--- src/rtl/multicycle_ctrl_fsm.sv ---
// Multi-cycle LEGv8 sequencer: one instruction phase per clock, variable-latency memory via mem_ready,
// with timeout and illegal-opcode traps, sticky error flags and a retired-instruction counter.
module multicycle_ctrl_fsm #(
  parameter int MEM_TIMEOUT = 255,
  parameter int TMO_W       = 8
) (
  input  logic        clk,
  input  logic        reset,
  input  logic [10:0] opcode,
  input  logic        zero,
  input  logic        mem_ready,
  input  logic        halt_req,
  output logic        pcWrite,
  output logic [1:0]  pcSrcSel,
  output logic        irWrite,
  output logic        memRead,
  output logic        memWrite,
  output logic        memtoReg,
  output logic        regWrite,
  output logic        reg2Loc,
  output logic        ALUSrc,
  output logic [2:0]  ALUOp,
  output logic [1:0]  err,
  output logic [2:0]  state,
  output logic [31:0] instret
);

  typedef enum logic [2:0] {
    S_IDLE   = 3'd0,
    S_FETCH  = 3'd1,
    S_DECODE = 3'd2,
    S_EXEC   = 3'd3,
    S_MEM    = 3'd4,
    S_WB     = 3'd5,
    S_TRAP   = 3'd7
  } state_t;

  typedef enum logic [2:0] {
    C_R    = 3'd0,
    C_LDUR = 3'd1,
    C_STUR = 3'd2,
    C_CBZ  = 3'd3,
    C_CBNZ = 3'd4,
    C_B    = 3'd5,
    C_ILL  = 3'd6
  } class_t;

  localparam logic [TMO_W-1:0] TMO_LAST = TMO_W'(MEM_TIMEOUT - 1);

  state_t            r_state;
  class_t            r_class;
  logic [TMO_W-1:0]  r_wait;
  logic [1:0]        r_err;
  logic [31:0]       r_instret;

  class_t            w_class;
  class_t            w_cur_class;
  state_t            w_after_retire;

  always_comb begin
    w_class = C_ILL;
    if (opcode == 11'b10001011000 || opcode == 11'b11001011000 ||
        opcode == 11'b10001010000 || opcode == 11'b10101010000)
      w_class = C_R;
    else if (opcode == 11'b11111000010)
      w_class = C_LDUR;
    else if (opcode == 11'b11111000000)
      w_class = C_STUR;
    else if (opcode[10:3] == 8'b10110100)
      w_class = C_CBZ;
    else if (opcode[10:3] == 8'b10110101)
      w_class = C_CBNZ;
    else if (opcode[10:5] == 6'b000101)
      w_class = C_B;
  end

  // The class is only latched at the end of DECODE, so DECODE itself uses the live decode.
  assign w_cur_class    = (r_state == S_DECODE) ? w_class : r_class;
  assign w_after_retire = halt_req ? S_IDLE : S_FETCH;

  always_ff @(posedge clk or negedge reset) begin
    if (!reset) begin
      r_state   <= S_IDLE;
      r_class   <= C_R;
      r_wait    <= '0;
      r_err     <= 2'b00;
      r_instret <= 32'd0;
    end else begin
      unique case (r_state)
        S_IDLE: begin
          r_wait <= '0;
          if (!halt_req) r_state <= S_FETCH;
        end
        S_FETCH: begin
          if (mem_ready) begin
            r_wait  <= '0;
            r_state <= S_DECODE;
          end else if (r_wait == TMO_LAST) begin
            r_err[1] <= 1'b1;
            r_state  <= S_TRAP;
          end else begin
            r_wait <= r_wait + 1'b1;
          end
        end
        S_DECODE: begin
          r_wait  <= '0;
          r_class <= w_class;
          if (w_class == C_ILL) begin
            r_err[0] <= 1'b1;
            r_state  <= S_TRAP;
          end else begin
            r_state <= S_EXEC;
          end
        end
        S_EXEC: begin
          r_wait <= '0;
          unique case (r_class)
            C_R:           r_state <= S_WB;
            C_LDUR, C_STUR: r_state <= S_MEM;
            C_CBZ, C_CBNZ, C_B: begin
              r_instret <= r_instret + 32'd1;
              r_state   <= w_after_retire;
            end
            default:       r_state <= S_TRAP;
          endcase
        end
        S_MEM: begin
          if (mem_ready) begin
            r_wait <= '0;
            if (r_class == C_STUR) begin
              r_instret <= r_instret + 32'd1;
              r_state   <= w_after_retire;
            end else begin
              r_state <= S_WB;
            end
          end else if (r_wait == TMO_LAST) begin
            r_err[1] <= 1'b1;
            r_state  <= S_TRAP;
          end else begin
            r_wait <= r_wait + 1'b1;
          end
        end
        S_WB: begin
          r_wait    <= '0;
          r_instret <= r_instret + 32'd1;
          r_state   <= w_after_retire;
        end
        default: begin
          r_wait  <= '0;
          r_state <= S_TRAP;
        end
      endcase
    end
  end

  // Strobes decode directly from the state register so an async reset drops them at once.
  always_comb begin
    pcWrite  = 1'b0;
    pcSrcSel = 2'b00;
    irWrite  = 1'b0;
    memRead  = 1'b0;
    memWrite = 1'b0;
    memtoReg = 1'b0;
    regWrite = 1'b0;
    reg2Loc  = 1'b0;
    ALUSrc   = 1'b0;
    ALUOp    = 3'b000;
    if (r_state == S_DECODE || r_state == S_EXEC || r_state == S_MEM || r_state == S_WB)
      reg2Loc = (w_cur_class == C_STUR) || (w_cur_class == C_CBZ) || (w_cur_class == C_CBNZ);
    unique case (r_state)
      S_FETCH: begin
        memRead = 1'b1;
        irWrite = mem_ready;
        pcWrite = mem_ready;
      end
      S_EXEC: begin
        unique case (r_class)
          C_R:            ALUOp = 3'b010;
          C_LDUR, C_STUR: ALUSrc = 1'b1;
          C_CBZ: begin
            ALUOp    = 3'b001;
            pcSrcSel = 2'b01;
            pcWrite  = zero;
          end
          C_CBNZ: begin
            ALUOp    = 3'b001;
            pcSrcSel = 2'b01;
            pcWrite  = ~zero;
          end
          C_B: begin
            pcSrcSel = 2'b10;
            pcWrite  = 1'b1;
          end
          default: ;
        endcase
      end
      S_MEM: begin
        memRead  = (r_class == C_LDUR);
        memWrite = (r_class == C_STUR);
      end
      S_WB: begin
        regWrite = 1'b1;
        memtoReg = (r_class == C_LDUR);
      end
      default: ;
    endcase
  end

  assign err     = r_err;
  assign state   = r_state;
  assign instret = r_instret;

endmodule
--- config.mk ---
export PLATFORM = ihp-sg13g2
export DESIGN_NAME = multicycle_ctrl_fsm
export DESIGN_NICKNAME = d
export VERILOG_FILES = /design/src/rtl/multicycle_ctrl_fsm.sv
export SDC_FILE = /design/constraint.sdc
export NUM_CORES = 1
export LEC_CHECK = 0
export BUFFER_PORTS_ARGS = -buffer_cell sg13g2_buf_2
export CORE_MARGIN = 22
export CORE_UTILIZATION = 41
export DETAILED_ROUTE_END_ITERATION = 6
export SLEW_MARGIN = 20
export SYNTH_ARGS = -nofsm -noshare
export SYNTH_HDL_FRONTEND = slang
export SYNTH_SLANG_ARGS = --single-unit
--- constraint.sdc ---
create_clock -name clk -period 1.9 [get_ports clk]
set_clock_uncertainty 0.15 [all_clocks]
set_input_delay 0.19 -clock clk [delete_from_list [all_inputs] [get_ports clk]]
set_output_delay 0.19 -clock clk [all_outputs]
set_load 0.01 [all_outputs]
--- ihp-sg13g2_excerpts/config.mk ---
# Some lines of ihp-sg13g2/config.mk
# The design's config.mk overrides what is set with ?=.
export DONT_USE_CELLS += \
sg13g2_lgcp_1 \
sg13g2_sighold \
sg13g2_slgcp_1 \
sg13g2_dfrbp_2
export IO_PLACER_V ?= Metal2
export IO_PLACER_H ?= Metal3
export MIN_ROUTING_LAYER    ?= Metal2
export MAX_ROUTING_LAYER    ?= Metal5
--- ihp-sg13g2_excerpts/tech.lef ---
# Some lines of ihp-sg13g2/lef/sg13g2_tech.lef
LAYER Metal2
  TYPE ROUTING ;
  DIRECTION VERTICAL ;
  PITCH 0.48 ;
  WIDTH 0.20 ;
END Metal2
LAYER Metal3
  TYPE ROUTING ;
  DIRECTION HORIZONTAL ;
  PITCH 0.42 ;
  WIDTH 0.20 ;
END Metal3
LAYER Metal4
  TYPE ROUTING ;
  DIRECTION VERTICAL ;
  PITCH 0.48 ;
  WIDTH 0.20 ;
END Metal4
LAYER Metal5
  TYPE ROUTING ;
  DIRECTION HORIZONTAL ;
  PITCH 0.42 ;
  WIDTH 0.20 ;
END Metal5
# Some lines of ihp-sg13g2/lef/sg13g2_stdcell.lef
SITE CoreSite
  CLASS CORE ;
  SIZE 0.48 BY 3.78 ;
END CoreSite
--- ihp-sg13g2_excerpts/setRC.tcl ---
# Some lines of ihp-sg13g2/setRC.tcl
# kohm/um and pF/um, for estimates until the routed wires are extracted.
set_layer_rc -layer Metal2 -resistance 2.53519E-03 -capacitance 1.69121E-04
set_layer_rc -layer Metal3 -resistance 1.54329E-03 -capacitance 1.82832E-04
set_layer_rc -layer Metal4 -resistance 6.31424E-04 -capacitance 1.66454E-04
set_layer_rc -layer Metal5 -resistance 6.84051E-04 -capacitance 8.57431E-05
set_wire_rc -signal -resistance 2.07259E-03 -capacitance 1.73072E-04
set_wire_rc -clock -resistance 2.48603E-03 -capacitance 1.44812E-04
--- ihp-sg13g2_excerpts/cells.lib ---
/* Parts of the Liberty data used for synthesis and timing (excerpt, values as in the source).
   Cells: for some kinds of gate, the type with the most total area after synthesis. Some cells of
   the worst setup path after layout are included. Some of that path's arcs have their delay table,
   in full. Where several tables fit an arc's edges, the slowest sets its delay; tables that set no
   delay on this path are left out. Other cells, attributes and tables are omitted. */
/* ihp-sg13g2/lib/sg13g2_stdcell_typ_1p20V_25C.lib */
library (sg13g2_stdcell_typ_1p20V_25C) {
  delay_model : table_lookup;
  capacitive_load_unit (1,pf);
  leakage_power_unit : "1pW";
  time_unit : "1ns";
  voltage_unit : "1V";
  input_threshold_pct_fall : 50;
  input_threshold_pct_rise : 50;
  nom_temperature : 25;
  nom_voltage : 1.2;
  output_threshold_pct_fall : 50;
  output_threshold_pct_rise : 50;
  slew_lower_threshold_pct_fall : 20;
  slew_lower_threshold_pct_rise : 20;
  slew_upper_threshold_pct_fall : 80;
  slew_upper_threshold_pct_rise : 80;
  operating_conditions (sg13g2_stdcell_typ_1p20V_25C) {
    process : 1;
    temperature : 25;
    voltage : 1.2;
  }
  lu_table_template (TIMING_DELAY_7x7ds1) {
    variable_1 : input_net_transition;
    variable_2 : total_output_net_capacitance;
  }
  cell (sg13g2_a21o_1) {
    area : 12.7008;
    pin (X) {
      direction : "output";
      function : "((A1*A2)+B1)";
      timing () {
        related_pin : "B1";
        timing_sense : positive_unate;
        timing_type : combinational;
        when : "(A1 * !A2)";
        cell_fall (TIMING_DELAY_7x7ds1) {
          index_1 ("0.0186, 0.0966, 0.174, 0.3294, 0.6408, 1.263, 2.5074");
          index_2 ("0.001, 0.0234, 0.039, 0.0648, 0.108, 0.18, 0.3");
          values ( \
            "0.0901402, 0.154753, 0.190701, 0.248833, 0.345181, 0.505336, 0.771759", \
            "0.12255, 0.187535, 0.223801, 0.282021, 0.378277, 0.538487, 0.805015", \
            "0.146158, 0.212662, 0.249121, 0.307515, 0.404032, 0.564307, 0.83072", \
            "0.180788, 0.24963, 0.286374, 0.344934, 0.441959, 0.602351, 0.869126", \
            "0.228856, 0.303456, 0.340949, 0.39918, 0.496167, 0.656833, 0.923722", \
            "0.291131, 0.376099, 0.414691, 0.472539, 0.569275, 0.729958, 0.997325", \
            "0.370661, 0.475097, 0.517637, 0.578478, 0.676273, 0.835808, 1.10286" \
          );
        }
      }
    }
    pin (A1) {
      direction : "input";
      capacitance : 0.00271758;
    }
    pin (A2) {
      direction : "input";
      capacitance : 0.00280734;
    }
    pin (B1) {
      direction : "input";
      capacitance : 0.00263163;
    }
  }
  cell (sg13g2_dfrbpq_1) {
    area : 48.9888;
    cell_leakage_power : 510.516;
    pin (Q) {
      direction : "output";
      function : "IQ";
    }
    pin (CLK) {
      direction : "input";
      capacitance : 0.00276968;
    }
    pin (D) {
      direction : "input";
      capacitance : 0.00141962;
    }
    pin (RESET_B) {
      direction : "input";
      capacitance : 0.00508666;
    }
    ff (IQ,IQN) {
      clear : "RESET_B'";
      clocked_on : "CLK";
      next_state : "D";
    }
  }
  cell (sg13g2_nand2_1) {
    area : 7.2576;
    cell_leakage_power : 81.2456;
    pin (Y) {
      direction : "output";
      function : "!(A*B)";
    }
    pin (A) {
      direction : "input";
      capacitance : 0.00288593;
    }
    pin (B) {
      direction : "input";
      capacitance : 0.00297812;
    }
  }
  cell (sg13g2_nand2b_2) {
    area : 14.5152;
    pin (Y) {
      direction : "output";
      function : "!(!A_N*B)";
      timing () {
        related_pin : "A_N";
        timing_sense : positive_unate;
        timing_type : combinational;
        cell_fall (TIMING_DELAY_7x7ds1) {
          index_1 ("0.0186, 0.0966, 0.174, 0.3294, 0.6408, 1.263, 2.5074");
          index_2 ("0.001, 0.0468, 0.078, 0.1296, 0.216, 0.36, 0.6");
          values ( \
            "0.0842136, 0.188233, 0.254974, 0.364938, 0.548765, 0.855287, 1.36588", \
            "0.122387, 0.226631, 0.293458, 0.40356, 0.587554, 0.894106, 1.40512", \
            "0.148539, 0.254066, 0.320917, 0.431082, 0.615266, 0.92166, 1.43262", \
            "0.18721, 0.295218, 0.362141, 0.472347, 0.656424, 0.963047, 1.47398", \
            "0.240283, 0.354225, 0.421262, 0.53126, 0.715459, 1.02227, 1.53309", \
            "0.305728, 0.43165, 0.497936, 0.608675, 0.79228, 1.09934, 1.60973", \
            "0.386684, 0.53154, 0.601177, 0.71073, 0.894434, 1.20021, 1.71059" \
          );
        }
      }
    }
    pin (A_N) {
      direction : "input";
      capacitance : 0.00219968;
    }
    pin (B) {
      direction : "input";
      capacitance : 0.00561566;
    }
  }
  cell (sg13g2_nor2_1) {
    area : 7.2576;
    cell_leakage_power : 82.9235;
    pin (Y) {
      direction : "output";
      function : "!(A+B)";
    }
    pin (A) {
      direction : "input";
      capacitance : 0.00304068;
    }
    pin (B) {
      direction : "input";
      capacitance : 0.00291906;
    }
  }
  cell (sg13g2_o21ai_1) {
    area : 9.072;
    pin (Y) {
      direction : "output";
      function : "!((A1+A2)*B1)";
      timing () {
        related_pin : "A1";
        timing_sense : negative_unate;
        timing_type : combinational;
        cell_rise (TIMING_DELAY_7x7ds1) {
          index_1 ("0.0186, 0.0966, 0.174, 0.3294, 0.6408, 1.263, 2.5074");
          index_2 ("0.001, 0.0234, 0.039, 0.0648, 0.108, 0.18, 0.3");
          values ( \
            "0.0668415, 0.223627, 0.330984, 0.508018, 0.804765, 1.29807, 2.12143", \
            "0.0953483, 0.256032, 0.363672, 0.540956, 0.837477, 1.33134, 2.15476", \
            "0.113884, 0.283765, 0.391799, 0.569293, 0.86581, 1.36012, 2.18272", \
            "0.14018, 0.334521, 0.447091, 0.626565, 0.923634, 1.41808, 2.24234", \
            "0.177062, 0.419033, 0.545726, 0.737104, 1.04045, 1.5361, 2.35958", \
            "0.230108, 0.545586, 0.69841, 0.92049, 1.25197, 1.76604, 2.59242", \
            "0.311662, 0.729801, 0.929623, 1.20332, 1.59581, 2.17108, 3.04503" \
          );
        }
      }
    }
    pin (A1) {
      direction : "input";
      capacitance : 0.00337155;
    }
    pin (A2) {
      direction : "input";
      capacitance : 0.0033406;
    }
    pin (B1) {
      direction : "input";
      capacitance : 0.00320963;
    }
  }
  cell (sg13g2_xnor2_1) {
    area : 14.5152;
    cell_leakage_power : 194.767;
    pin (Y) {
      direction : "output";
      function : "!(A^B)";
    }
    pin (A) {
      direction : "input";
      capacitance : 0.00562179;
    }
    pin (B) {
      direction : "input";
      capacitance : 0.00508831;
    }
  }
}
# --- Use of the excerpt's cells after synthesis ---
synth_cell_usage:
  columns: ["cell", "n", "area_um2"]
  rows:
  - ["dfrbpq_1", 48, 2351.5]
  - ["xnor2_1", 23, 333.8]
  - ["nor2_1", 24, 174.2]
  - ["nand2_1", 15, 108.9]
  - ["o21ai_1", 11, 99.8]
  - ["a21o_1", 5, 63.5]
  - ["other types (27)", 147, 1523.9]
  - ["all cells", 273, 4655.6]

# --- Slew, load and delay along the final worst setup path ---
# With extracted wires. A load is pins plus wire; the timer also models wire resistance, so a delay can differ from the table's value at that load.
layout_path_start:
  path_kind: "flip-flop to output port"
  launch_clock_arrival_ns: 0.2278
layout_arcs:
  columns: ["cell", "arc", "edge_in_out", "wire_delay_in_ns", "input_slew_ns", "load_pF", "arc_delay_ns", "out_arrival_ns"]
  rows:
  - ["dfrbpq_1", "CLK -> Q", "rise -> fall", 0.0000, 0.0447, 0.0316, 0.2396, 0.4674]
  - ["nand2b_1", "A_N -> Y", "fall -> fall", 0.0006, 0.1023, 0.0195, 0.1762, 0.6443]
  - ["nand2b_2", "A_N -> Y", "fall -> fall", 0.0002, 0.1263, 0.0161, 0.1669, 0.8113]
  - ["a21o_1", "B1 -> X", "fall -> fall", 0.0002, 0.0755, 0.0043, 0.1233, 0.9349]
  - ["o21ai_1", "A1 -> Y", "fall -> rise", 0.0000, 0.0312, 0.0110, 0.1419, 1.0768]
  - ["a21oi_1", "A2 -> Y", "rise -> fall", 0.0001, 0.1425, 0.0035, 0.0961, 1.1730]
  - ["a221oi_1", "C1 -> Y", "fall -> rise", 0.0000, 0.0542, 0.0055, 0.1080, 1.2810]
  - ["buf_2", "A -> X", "rise -> rise", 0.0000, 0.1380, 0.0131, 0.1254, 1.4065]
layout_capture:
  t_arrival_ns: 1.4067
  required_time_ns: 1.5600
  path_slack_ns: 0.1533

==> flow_metrics.py <==
metrics = {
    "timing": {
        "tightest_slew_ns": 0.3523,
        "period_share_pct": 91.93,
        "rsz0062_at_grt": "false",
        "setup-tns-final_ns": 0,
        "relSlewSlack_pct": 85.95,
        "setup_violations": 0,
        "final_hold_viol_count": 0,
        "timing.hold.ws_ns": 0.02297,
        "fanout_violations": 0,
        "finalMaxSlewViolations": 0,
        "fin_crit_ns": 1.747,
        "max_freq_ghz": 0.5725,
    },
    "final_layout": {
        "syn_to_final_growth_pct": 16.95,
        "multi_input_area_sq_um": 2117,
        "ff_latch_area_sq_um": 2351,
        "antenna_cells": 0,
        "layout_common_cells": "buf_2 (64), dfrbpq_1 (48), nor2_1 (24), xnor2_1 (23)",
        "finish.instance_area_sq_um": 5445,
        "nNetsFinal": 375,
        "mostFrequentLayoutCell": "buf_2",
        "drive_gt1_share_pct": 22.69,
        "nFillCells": 655,
        "instances_no_fill": 357,
    },
    "logic_synthesis": {
        "seq_area_frac_synth_pct": 50.51,
        "netlist_area_sq_um": 4656,
        "synth_area_leader_cell": "dfrbpq_1",
        "ys.flop_type": "dfrbpq_1",
        "ys_ff_latch": 48,
        "syn_area_per_cell_sq_um": 17.05,
        "syn-num-nets": 289,
        "syn_inst": 273,
        "ys_warn_count": 1,
        "ys_top_cells_by_area": "dfrbpq_1 (51%), xnor2_1 (7.2%), xor2_1 (5.3%)",
        "synth_top_area_share_pct": 50.51,
        "ys_types": 33,
    },
    "clock_tree": {
        "htree_num_levels": 3,
        "insertion_delay_ns": 0.23,
        "cts_buffers": 9,
        "clock_path_buffers": 2,
        "path_clk_slew_ns": 0.05,
        "cts_setup_buffers": 0,
        "cts_tree": "done",
        "root_buffer": "buf_4",
        "clock_sinks": 48,
    },
    "routing": {
        "dr_wl_metal3_um": 3462,
        "vias": 2035,
        "routed_wirelength_um": 8527,
        "wl_metal2_um": 5006,
        "drc": 0,
        "route.metal4.wl_um": 58,
        "viasPerCell": 5.700,
        "drt_first_pass_iters": 4,
        "top_layer": "Metal4",
        "drt_iter0_markers": 108,
        "wl_per_cell_um": 23.89,
        "antenna_left": 0,
    },
    "power_and_ir_drop": {
        "power_density_nw_per_um2": 493.2,
        "vdd_ir_drop_max_mv": 4.643,
        "leakage_nw": 386.4,
        "p_total_mw": 2.686,
    },
    "floorplan": {
        "die_w_um": 150.6,
        "chipHeight_um": 150.6,
        "ios": 66,
        "core_sq_um": 11230,
        "dieArea_sq_um": 22670,
        "taps": 0,
        "num_rows": 28,
        "start_util_pct": 41.47,
    },
    "global_routing": {
        "antenna_found_initial": 0,
        "globalRouteTotalUtil_pct": 5.312,
        "grt-ovfl-total": 0,
        "grt_pass1_wl_um": 13370,
        "grt_pass1_vias": 2141,
        "grt_max_degree": 9,
    },
    "critical_path": {
        "cp_max_fo": 8,
        "critPathKind": "flop to output pin",
        "start_kind": "flop",
        "end_kind": "output pin",
        "rr_startpoint": "instret[3]$_DFFE_PN0P_",
        "critPathArrivalTime_ns": 1.41,
        "r2r_end": "instret[28]$_DFFE_PN0P_",
        "r2r_setup_slack_ns": 0.22,
        "cp.required_ns": 1.56,
        "worstRegToRegCells": 7,
    },
    "run_status": {
        "status": "completed",
    },
    "place": {
        "dp_hpwl_um": 6927,
        "placed_area_sq_um": 5293,
        "place_inst": 347,
        "gp_congestion": 0.4961,
        "numPortBuffers": 64,
    },
    "job": {
        "drv_cap": 0,
    },
    "worst_hold_path": {
        "min_path_type": "primary input to async pin",
    },
}
-- layer usage --
metal   GRT usage (%)  vias to the layer above
Metal1              -                     1138
Metal2          13.99                      882
Metal3          8.013                       15
Metal4              0                        0
Metal5              0                        -
-- layout make-up --
class / count / area share [%]
multi-input cells: 196 / 38.89
repair buffers: 84 / 13.50
flip-flops and latches: 48 / 43.19
inverters: 19 / 1.899
tie cells: 1 / 0.1333
clock buffers: 9 / 2.399
-- cell families (layout without fill, tap and decap cells) --
family	Yosys count	count (layout)	synth area share, %
XOR/XNOR	40	40	12.47
AND/OR/NAND/NOR	122	122	25.14
multiplexers	1	1	0.3897
flip-flops	48	48	50.51
other	1	1	0.1559
buffers and inverters	28	112	3.975
AO/OA/AOI/OAI	33	33	7.362
-- power by group --
part / switching, mW / internal [mW] / total (mW)
clock: 0.204 / 0.174 / 0.378
combinational: 0.387 / 0.304 / 0.691
sequential: 0.103 / 1.51 / 1.62
total: 0.693 / 1.99 / 2.69
-- worst max path at each step --
stage / end / slack, ns / start / cells past startpoint
finish: reg2Loc / 0.15 / state[2]$_DFFE_PN0P_ / 7
global route: reg2Loc / 0.01 / state[2]$_DFFE_PN0P_ / 7
CTS: reg2Loc / 0.12 / state[2]$_DFFE_PN0P_ / 7
detailed placement: instret[28]$_DFFE_PN0P_ / 0.23 / instret[2]$_DFFE_PN0P_ / 7
global placement: instret[17]$_DFFE_PN0P_ / 0.29 / instret[3]$_DFFE_PN0P_ / 7
floorplan: instret[31]$_DFFE_PN0P_ / 0.35 / instret[3]$_DFFE_PN0P_ / 7
-- synth_stat cells (8+ instances only) --
library cell / instances
dfrbpq_1: 48
nor2_1: 24
xnor2_1: 23
inv_1: 19
nor3_1: 19
xor2_1: 17
nand2_1: 15
nand3_1: 12
o21ai_1: 11
nand4_1: 10
a21oi_1: 9
nand2b_1: 8
-- metrics by stage --
step           util, %  setup WS, ns
2_1_floorplan        -        0.3527
3_3_place_gp     47.14        0.2851
3_5_place_dp     47.14        0.2304
4_1_cts          48.45        0.1214
5_1_grt          48.50       0.01291
6_report         48.50        0.1533
-- timing repair --
action,4_1_cts,5_1_grt
setup endpoints to repair,0,1
endpoints found under the hold margin,1,0
hold buffers,1,0
resized for setup,0,1
-- worst max-delay path, stage by stage (launching register included) --
cell and delay (ns):
dfrbpq_1 0.24, nand2b_1 0.18, nand2b_2 0.17, a21o_1 0.12, o21ai_1 0.14, a21oi_1 0.10
a221oi_1 0.11, buf_2 0.13
-- flip-flops by register name, indices dropped and copies added (netlist names) --
name,count
instret,32
r_wait,8
state,3
err,2
r_class,3
Power figures use the tool's default switching activity.
